$ cat config.mk
export PLATFORM = ihp-sg13g2
export DESIGN_NAME = flash_read_sched
export DESIGN_NICKNAME = d
export VERILOG_FILES = /design/src/rtl/flash_pkg.sv /design/src/rtl/flash_read_sched.sv
export SDC_FILE = /design/constraint.sdc
export NUM_CORES = 1
export LEC_CHECK = 0
export ABC_AREA = 1
export BUFFER_PORTS_ARGS = -buffer_cell sg13g2_buf_2
export CAP_MARGIN = 20
export CORE_UTILIZATION = 35
export CTS_BUF_LIST = sg13g2_buf_16
export DETAILED_ROUTE_END_ITERATION = 8
export GPL_TIMING_DRIVEN = 0
export PLACE_DENSITY = 0.57
export SETUP_SLACK_MARGIN = 0.15
export SLEW_MARGIN = 20
export SYNTH_ARGS = -nofsm -noshare
export SYNTH_HDL_FRONTEND = slang
export SYNTH_SLANG_ARGS = --single-unit
$ cat constraint.sdc
create_clock -name clk_25M -period 1.59 [get_ports clk_25M]
set_input_delay 0.318 -clock clk_25M [delete_from_list [all_inputs] [get_ports clk_25M]]
set_output_delay 0.318 -clock clk_25M [all_outputs]
set_load 0.02 [all_outputs]
$ cat src/rtl/flash_pkg.sv
// Shared flash driver definitions: scheduler state encoding and command codes.
// Imported by the read scheduler and by the QSPI driver.
package flash_pkg;

   typedef enum logic [2:0] {
      ST_IDLE,
      ST_CHECK,
      ST_ISSUE,
      ST_WAIT,
      ST_NEXT,
      ST_FIN,
      ST_ERR
   } state_e;

   localparam logic [4:0] CMD_IDLE      = 5'd0;
   localparam logic [4:0] CMD_READ_TYPE = 5'd8;
   localparam logic [7:0] CMD_READ_CODE = 8'h6B;

endpackage

$ cat src/rtl/flash_read_sched.sv
// Flash dump scheduler: issues page reads to the QSPI driver with FIFO back-pressure.
// Optional watchdog on WAIT enabled by FLASH_READ_SCHED_TIMEOUT_EN.
module flash_read_sched
   import flash_pkg::*;
#(
   parameter int unsigned PAGE_BYTES    = 256,
   parameter int unsigned FIFO_DEPTH    = 2048,
   parameter logic [4:0]  READ_CMD_TYPE = CMD_READ_TYPE,
   parameter logic [7:0]  READ_CMD_CODE = CMD_READ_CODE,
   parameter int unsigned TIMEOUT_CYC   = 65535
) (
   input  logic        clk_25M,
   input  logic        rst,
   input  logic        I_start,
   input  logic        I_abort,
   input  logic [23:0] I_start_addr,
   input  logic [15:0] I_len_pages,
   input  logic        I_done_sig,
   input  logic        I_read_byte_valid,
   input  logic [10:0] I_wr_data_count,
   output logic [4:0]  O_cmd_type,
   output logic [7:0]  O_cmd_code,
   output logic [23:0] O_qspi_addr,
   output logic        O_busy,
   output logic        O_done,
   output logic        O_err
);

   localparam logic [10:0] FILL_LIM = 11'(FIFO_DEPTH - 2 * PAGE_BYTES);
   localparam logic [23:0] PAGE_INC = 24'(PAGE_BYTES);
   localparam logic [9:0]  PAGE_CNT = 10'(PAGE_BYTES);

   state_e      state_q, state_d;
   logic [23:0] addr_q, addr_d;
   logic [15:0] pages_q, pages_d;
   logic [8:0]  bcnt_q, bcnt_d;
   logic        abort_q, abort_d;
   logic        err_q, err_d;
   logic [9:0]  bcnt_sum;
   logic        cmd_act;
   logic        unused_addr_lo;

   assign unused_addr_lo = ^I_start_addr[7:0];

`ifdef FLASH_READ_SCHED_TIMEOUT_EN
   // ERR lands TIMEOUT_CYC cycles after the ISSUE cycle
   localparam logic [15:0] WDOG_LIM = 16'(TIMEOUT_CYC - 2);
   logic [15:0] wdog_q, wdog_d;
`else
   localparam int unsigned unused_timeout = TIMEOUT_CYC;
`endif

   always_comb begin
      state_d  = state_q;
      addr_d   = addr_q;
      pages_d  = pages_q;
      bcnt_d   = bcnt_q;
      abort_d  = abort_q;
      err_d    = err_q;
      bcnt_sum = {1'b0, bcnt_q} + 10'(I_read_byte_valid);
`ifdef FLASH_READ_SCHED_TIMEOUT_EN
      wdog_d   = wdog_q;
`endif
      if (state_q != ST_IDLE && I_abort) begin
         abort_d = 1'b1;
      end
      unique case (state_q)
         ST_IDLE: begin
            abort_d = 1'b0;
            if (I_start) begin
               state_d = ST_CHECK;
               addr_d  = {I_start_addr[23:8], 8'h00};
               pages_d = I_len_pages;
               err_d   = 1'b0;
            end
         end
         ST_CHECK: begin
            if (pages_q == 16'd0 || abort_q) begin
               state_d = ST_FIN;
            end else if (I_wr_data_count <= FILL_LIM) begin
               state_d = ST_ISSUE;
            end
         end
         ST_ISSUE: begin
            bcnt_d  = 9'd0;
`ifdef FLASH_READ_SCHED_TIMEOUT_EN
            wdog_d  = 16'd0;
`endif
            state_d = ST_WAIT;
         end
         ST_WAIT: begin
            bcnt_d = bcnt_sum[8:0];
`ifdef FLASH_READ_SCHED_TIMEOUT_EN
            wdog_d = wdog_q + 16'd1;
`endif
            if (I_done_sig) begin
               if (bcnt_sum == PAGE_CNT) begin
                  state_d = ST_NEXT;
               end else begin
                  state_d = ST_ERR;
                  err_d   = 1'b1;
               end
`ifdef FLASH_READ_SCHED_TIMEOUT_EN
            end else if (wdog_q == WDOG_LIM) begin
               state_d = ST_ERR;
               err_d   = 1'b1;
`endif
            end
         end
         ST_NEXT: begin
            addr_d  = addr_q + PAGE_INC;
            pages_d = pages_q - 16'd1;
            state_d = ST_CHECK;
         end
         ST_FIN:  state_d = ST_IDLE;
         ST_ERR:  state_d = ST_IDLE;
         default: state_d = ST_IDLE;
      endcase
   end

   always_ff @(posedge clk_25M) begin
      if (rst) begin
         state_q <= ST_IDLE;
         addr_q  <= 24'd0;
         pages_q <= 16'd0;
         bcnt_q  <= 9'd0;
         abort_q <= 1'b0;
         err_q   <= 1'b0;
`ifdef FLASH_READ_SCHED_TIMEOUT_EN
         wdog_q  <= 16'd0;
`endif
      end else begin
         state_q <= state_d;
         addr_q  <= addr_d;
         pages_q <= pages_d;
         bcnt_q  <= bcnt_d;
         abort_q <= abort_d;
         err_q   <= err_d;
`ifdef FLASH_READ_SCHED_TIMEOUT_EN
         wdog_q  <= wdog_d;
`endif
      end
   end

   // Command fields decode straight from state so they hold through WAIT
   assign cmd_act     = (state_q == ST_ISSUE) || (state_q == ST_WAIT);
   assign O_cmd_type  = cmd_act ? READ_CMD_TYPE : CMD_IDLE;
   assign O_cmd_code  = cmd_act ? READ_CMD_CODE : 8'h00;
   assign O_qspi_addr = cmd_act ? addr_q : 24'h000000;
   assign O_busy      = (state_q != ST_IDLE);
   assign O_done      = (state_q == ST_FIN) || (state_q == ST_ERR);
   assign O_err       = err_q;

endmodule

### After elaboration in Yosys (flattened, before gate mapping)

Index checks and enable logic that the tools add are counted.

| word-level totals | value |
|---|---|
| register bits | 54 |
| input bits | 57 |
| word-level logic and storage cells | 53 |

| cells by class | value |
|---|---|
| add/subtract/negate cells | 3 |
| order comparisons | 1 |
| equality and inequality tests | 11 |
| mux-type cells | 18 |
| reductions and logical operators | 14 |

Operators with widths:

| kind | number |
|---|---|
| two-way mux 24 bit | 2 |
| one-hot mux 24 bit (2 select lines) | 1 |
| one-hot mux 16 bit (2 select lines) | 1 |
| adder 24 x 9 -> 24 bit (second input constant) | 1 |
| one-hot mux 9 bit (2 select lines) | 1 |
| logical NOT 16 bit | 1 |
| two-way mux 16 bit | 1 |
| subtractor 16 x 1 -> 16 bit (second input constant) | 1 |
| one-hot mux 3 bit (5 select lines) | 1 |
| two-way mux 3 bit | 4 |
| less-or-equal comparator 11 bit (second input constant) | 1 |
| adder 9 x 1 -> 10 bit | 1 |
| == test 10 x 9 -> 1 bit (second input constant) | 1 |
| == test 3 bit (second input constant) | 3 |
| two-way mux 7 bit | 1 |
| == test 3 x 2 -> 1 bit (second input constant) | 2 |
| inequality test 2 bit (second input constant) | 3 |
| nonzero test 2 bit | 3 |
| two-way mux 4 bit | 1 |
| AND reduction 4 bit | 1 |
| == test 3 x 1 -> 1 bit (second input constant) | 1 |
| logical NOT 3 bit | 1 |
| logical OR 1 bit | 3 |
| two-way mux 1 bit | 3 |
| 8 further kinds | 8 |

### Logic depth before layout (Yosys ltp)

| depth | value |
|---|---|
| depth in word-level cells | 5 |
| mapped depth | 15 |
| depth with buffers taken out | 15 |

### Worst setup path before layout

OpenSTA, ideal clock, no wires.

| path | value |
|---|---|
| kind | register -> register |
| start | register pages_q[0] |
| end | register state_q[1] |
| setup time | 0.118 ns |
| arrival | 1.599 ns |
| required time | 1.472 ns |
| setup slack | -0.127 ns |
| cell stages (with the launch flop) | 14 |
| buffers on the path | 0 |
| clock period less this slack | 1.717 ns |
| path through | dfrbpq_1 > nor2_2 > nand3_1 > nor3_2 > nand3_1 > nor3_2 > nand3_1 > nor3_2 > nand3_1 > nand2_1 > nor2b_1 > nor2_1 > nand3_1 > nor2b_1 |

| between the ends | value |
|---|---|
| word-level cells in the longest chain between the ends | 4 |
| elaborated cells on any way between the ends | 6 |

Ends and longest elaborated chain:

| element | RTL line | source |
|---|---|---|
| from (decl) | flash_read_sched.sv:35 | `logic [15:0] pages_q, pages_d;` |
| from (signal assigned) | flash_read_sched.sv:135 | `pages_q <= pages_d;` |
| logical NOT 16 bit (*) | flash_read_sched.sv:78 | `if (pages_q == 16'd0 \|\| abort_q) begin` |
| logical OR 1 bit (*) | flash_read_sched.sv:78 |  |
| two-way mux 3 bit / inequality test 3 bit (equally long branches) | -- |  |
| one-hot mux 3 bit (5 select lines) / AND reduction 3 bit (equally long branches) | -- |  |
| to (signal assigned) | flash_read_sched.sv:133 | `state_q <= state_d;` |
| to (decl) | flash_read_sched.sv:33 | `state_e state_q, state_d;` |

Mark *: on every way between the ends. The rest lies on a longest branch, timed or not.
A chain may end at the register's enable or synchronous reset.

### Final worst setup path

| path | value |
|---|---|
| start | register pages_q[0] |
| end | register pages_q[3] |

| between the ends | value |
|---|---|
| word-level cells in the longest chain between the ends | 2 |

Ends and longest elaborated chain:

| element | RTL line | source |
|---|---|---|
| subtractor 16 x 1 -> 16 bit | flash_read_sched.sv:112 | `pages_d = pages_q - 16'd1;` |
| one-hot mux 16 bit (2 select lines) | flash_read_sched.sv:67 | `unique case (state_q)` |

No other way between the ends.

==> impl_metrics.json <==
{
  "outcome": "finished, violations left",
  "violations": "negative setup slack",
  "fp.dieH_um": 160,
  "placed_area_mm2": 0.00671,
  "vias": 3477,
  "p_switching_mw": 1.74,
  "pwr-share-seq": 0.391,
  "hpwlAfterDp_mm": 10.3,
  "finalClockSkew_ns": 0.00389,
  "io_pins": 97,
  "setup-tns-final_ns": -1.83,
  "path_clk_slew_ns": 0.02,
  "crit_type": "flop to flop",
  "slew_violations": 0,
  "switching_share": 0.317,
  "internal_power_mw": 3.74,
  "drc": 0,
  "die_w_um": 160,
  "timing.fmax_ghz": 0.536,
  "via_per_inst": 5.21,
  "numClockSinks": 46,
  "clockBufferDepth": 2,
  "cts_root_buffer": "buf_16",
  "grt_pass1_vias": 3485,
  "hold_viol": 0,
  "cp-start-kind": "flop",
  "yosysWarnings": 1,
  "place.gp.congestion": 0.539,
  "wl_per_cell_um": 22.0,
  "avgSynthCellArea_um2": 13.1,
  "cts_made_buffers": 9,
  "grt_pass1_wl_mm": 22.5,
  "grt_util_all_layers": 0.0771,
  "min_period_ns": 1.87,
  "fp.dieArea_mm2": 0.0255,
  "overflow": 0,
  "leakage_nw": 471,
  "slowest_stage": "dfrbpq_2",
  "num_tap_cells": 0,
  "max_stage_delay_ns": 0.18,
  "rsz0062_at_grt": "true",
  "design.core.area_mm2": 0.0150,
  "yosysSeqAreaShare": 0.413,
  "synth_cells": 417,
  "synth_top_area_cell": "dfrbpq_1",
  "place.port_buffers": 72,
  "ff2ff_setup_slack_ns": -0.28,
  "slew_headroom": 0.894,
  "htreeDepth": 3,
  "post-route-period-util": 1.17,
  "start_util": 0.363,
  "num_antenna_cells": 0,
  "postCtsHoldBufs": 0,
  "clkLatencyLatePin_ns": 0.16,
  "postRouteAntennaNets": 0,
  "setup_violations": 17,
  "drtPass1Iterations": 4,
  "drive_above_1_share": 0.268,
  "drv_cap": 0,
  "cp_common_cell": "buf_1",
  "syn2layout_area_growth_pct": 49.2,
  "worst_slack_ns": -0.277,
  "finalInstanceArea_mm2": 0.00814,
  "grt_max_degree": 9,
  "hp-class": "flop to flop",
  "synth_cell_types": 29,
  "endpoint_kind": "flop",
  "critPathMaxFanout": 2,
  "required_ns": 1.63,
  "antenna_found_initial": 0,
  "peakVddDrop_mv": 13.3,
  "crit_chain": "nor2_2, buf_1, buf_1, buf_1, buf_1, buf_1, buf_1, buf_1, buf_2, buf_1, buf_1, buf_1, buf_1, buf_1, buf_1, buf_1, buf_1, buf_1, buf_2, a21oi_2, a21o_1, o21ai_1, a21oi_1",
  "power_frac_comb": 0.385,
  "worst-endpoint-arrival_ns": 1.90,
  "yosysTopAreaCellShare": 0.413,
  "drv_fanout": 0,
  "wl_mm": 14.7,
  "tightest_slew_ns": 0.265,
  "final_nets": 720,
  "cts_tree": "built",
  "powerDensity_mw_per_mm2": 674,
  "power_frac_clock": 0.223,
  "ys_ff_latch": 46,
  "row_count": 32,
  "netlist_area_mm2": 0.00545,
  "drt_iter0_markers": 188,
  "synthTopCellsByArea": "dfrbpq_1 41%, nand2_1 8.8%, o21ai_1 8.3%"
}
-- through the flow --
step	util	setup slack, ns	hold slack, ns	instances	power [mW]
2_1_floorplan	-	-0.109	0.278	476	3.20
3_3_place_gp	0.437	-0.445	0.281	548	3.64
3_5_place_dp	0.446	-0.461	0.287	568	3.73
4_1_cts	0.519	-0.118	0.294	651	5.29
5_1_grt	0.541	-0.392	0.318	667	5.79
6_report	0.541	-0.277	0.287	667	5.48
-- routing by layer --
metal / part of all wire / wire length (µm) / vias to the layer above / global-route usage
Metal5: 0 / 0 / - / 0
Metal4: 0.026 / 388 / 0 / 0
Metal3: 0.45 / 6590 / 99 / 0.124
Metal2: 0.52 / 7700 / 1536 / 0.192
Metal1: - / - / 1842 / -
-- layout make-up --
type	count	area (µm²)
buffer	42	319
inverter	40	238
timing repair buffer	176	1590
fill	900	6900
tie	61	443
sequential	46	2270
multi-input combinational	287	2840
clock buffer	9	408
clock inverter	6	32.7
-- critical path, delay by kind of cell (launching register included) --
family,cells,cell delay [ns]
AO/OA/AOI/OAI,4,0.28
AND/OR/NAND/NOR,1,0.06
buffers and inverters,18,1.21
flip-flops,1,0.18
-- synth_stat cells --
cell and number:
or4_1 1, a21o_1 14, nor2_2 1, a21oi_1 44
o21ai_1 50, buf_4 1, nor4_1 1, nand3_1 11
inv_1 39, tiehi 1, nand2b_1 8, buf_1 40
dfrbpq_1 46, nand2_1 66, nand3b_1 2, xor2_1 5
nor3_1 5, and2_1 1, a22oi_1 1, nand4_1 2
nor2_1 42, nor2b_1 8, a221oi_1 9, buf_2 1
xnor2_1 10, inv_2 1, and3_1 1, nor3_2 5
tielo 1
-- path summary, 6_finish.rpt --
check	cells after the start	endpoint	from
max	23	pages_q[3]	pages_q[0]
min	2	O_err	O_err
max reg2reg	23	pages_q[3]	pages_q[0]
min reg2reg	2	O_err	O_err
-- cells in the final DEF, fill, tap and decap left out --
cell type	instances
a21oi_2	10
nor2b_1	5
xor2_1	5
tiehi	46
buf_1	115
or4_1	1
and3_1	1
buf_8	7
xnor2_1	10
nor2b_2	3
nand2_2	19
nor4_2	1
a221oi_1	9
nand3b_1	2
buf_2	89
a21oi_1	34
buf_16	9
nor3_2	7
nand2_1	47
tielo	15
o21ai_1	50
nand2b_1	8
nand3_1	11
and2_1	1
nand4_1	2
nor2_1	34
nor3_1	3
dfrbpq_1	39
buf_4	7
a22oi_1	1
inv_2	11
inv_1	35
nor2_2	9
a21o_1	14
dfrbpq_2	7
-- flip-flops by register name, summed over array words and instances, names as in the netlist --
| register | flops |
|---|---|
| pages_q | 16 |
| abort_q | 1 |
| bcnt_q | 9 |
| O_err | 1 |
| state_q | 3 |
| addr_q | 16 |
-- repair_timing --
item | CTS | global route
setup endpoints to repair | 50 | 53
pin swaps | 26 | 29
cloned | 0 | 0
setup buffers | 68 | 16
gates resized for setup | 43 | 52
-- power by group through the flow --
stage / logic [mW] / registers (mW) / clock network [mW]
floorplan: 1.07 / 2.13 / 0
global placement: 1.49 / 2.15 / 0
detailed placement: 1.58 / 2.16 / 0
CTS: 1.92 / 2.13 / 1.24
global route: 2.34 / 2.17 / 1.29
finish: 2.11 / 2.15 / 1.23
-- logic make-up after synthesis --
group	after synthesis	synth area share
AO/OA/AOI/OAI	118	0.215
flip-flops	46	0.413
buffers and inverters	82	0.0978
other	2	0.00266
XOR/XNOR	15	0.0399
AND/OR/NAND/NOR	154	0.231
(Power assumes the default switching activity.)
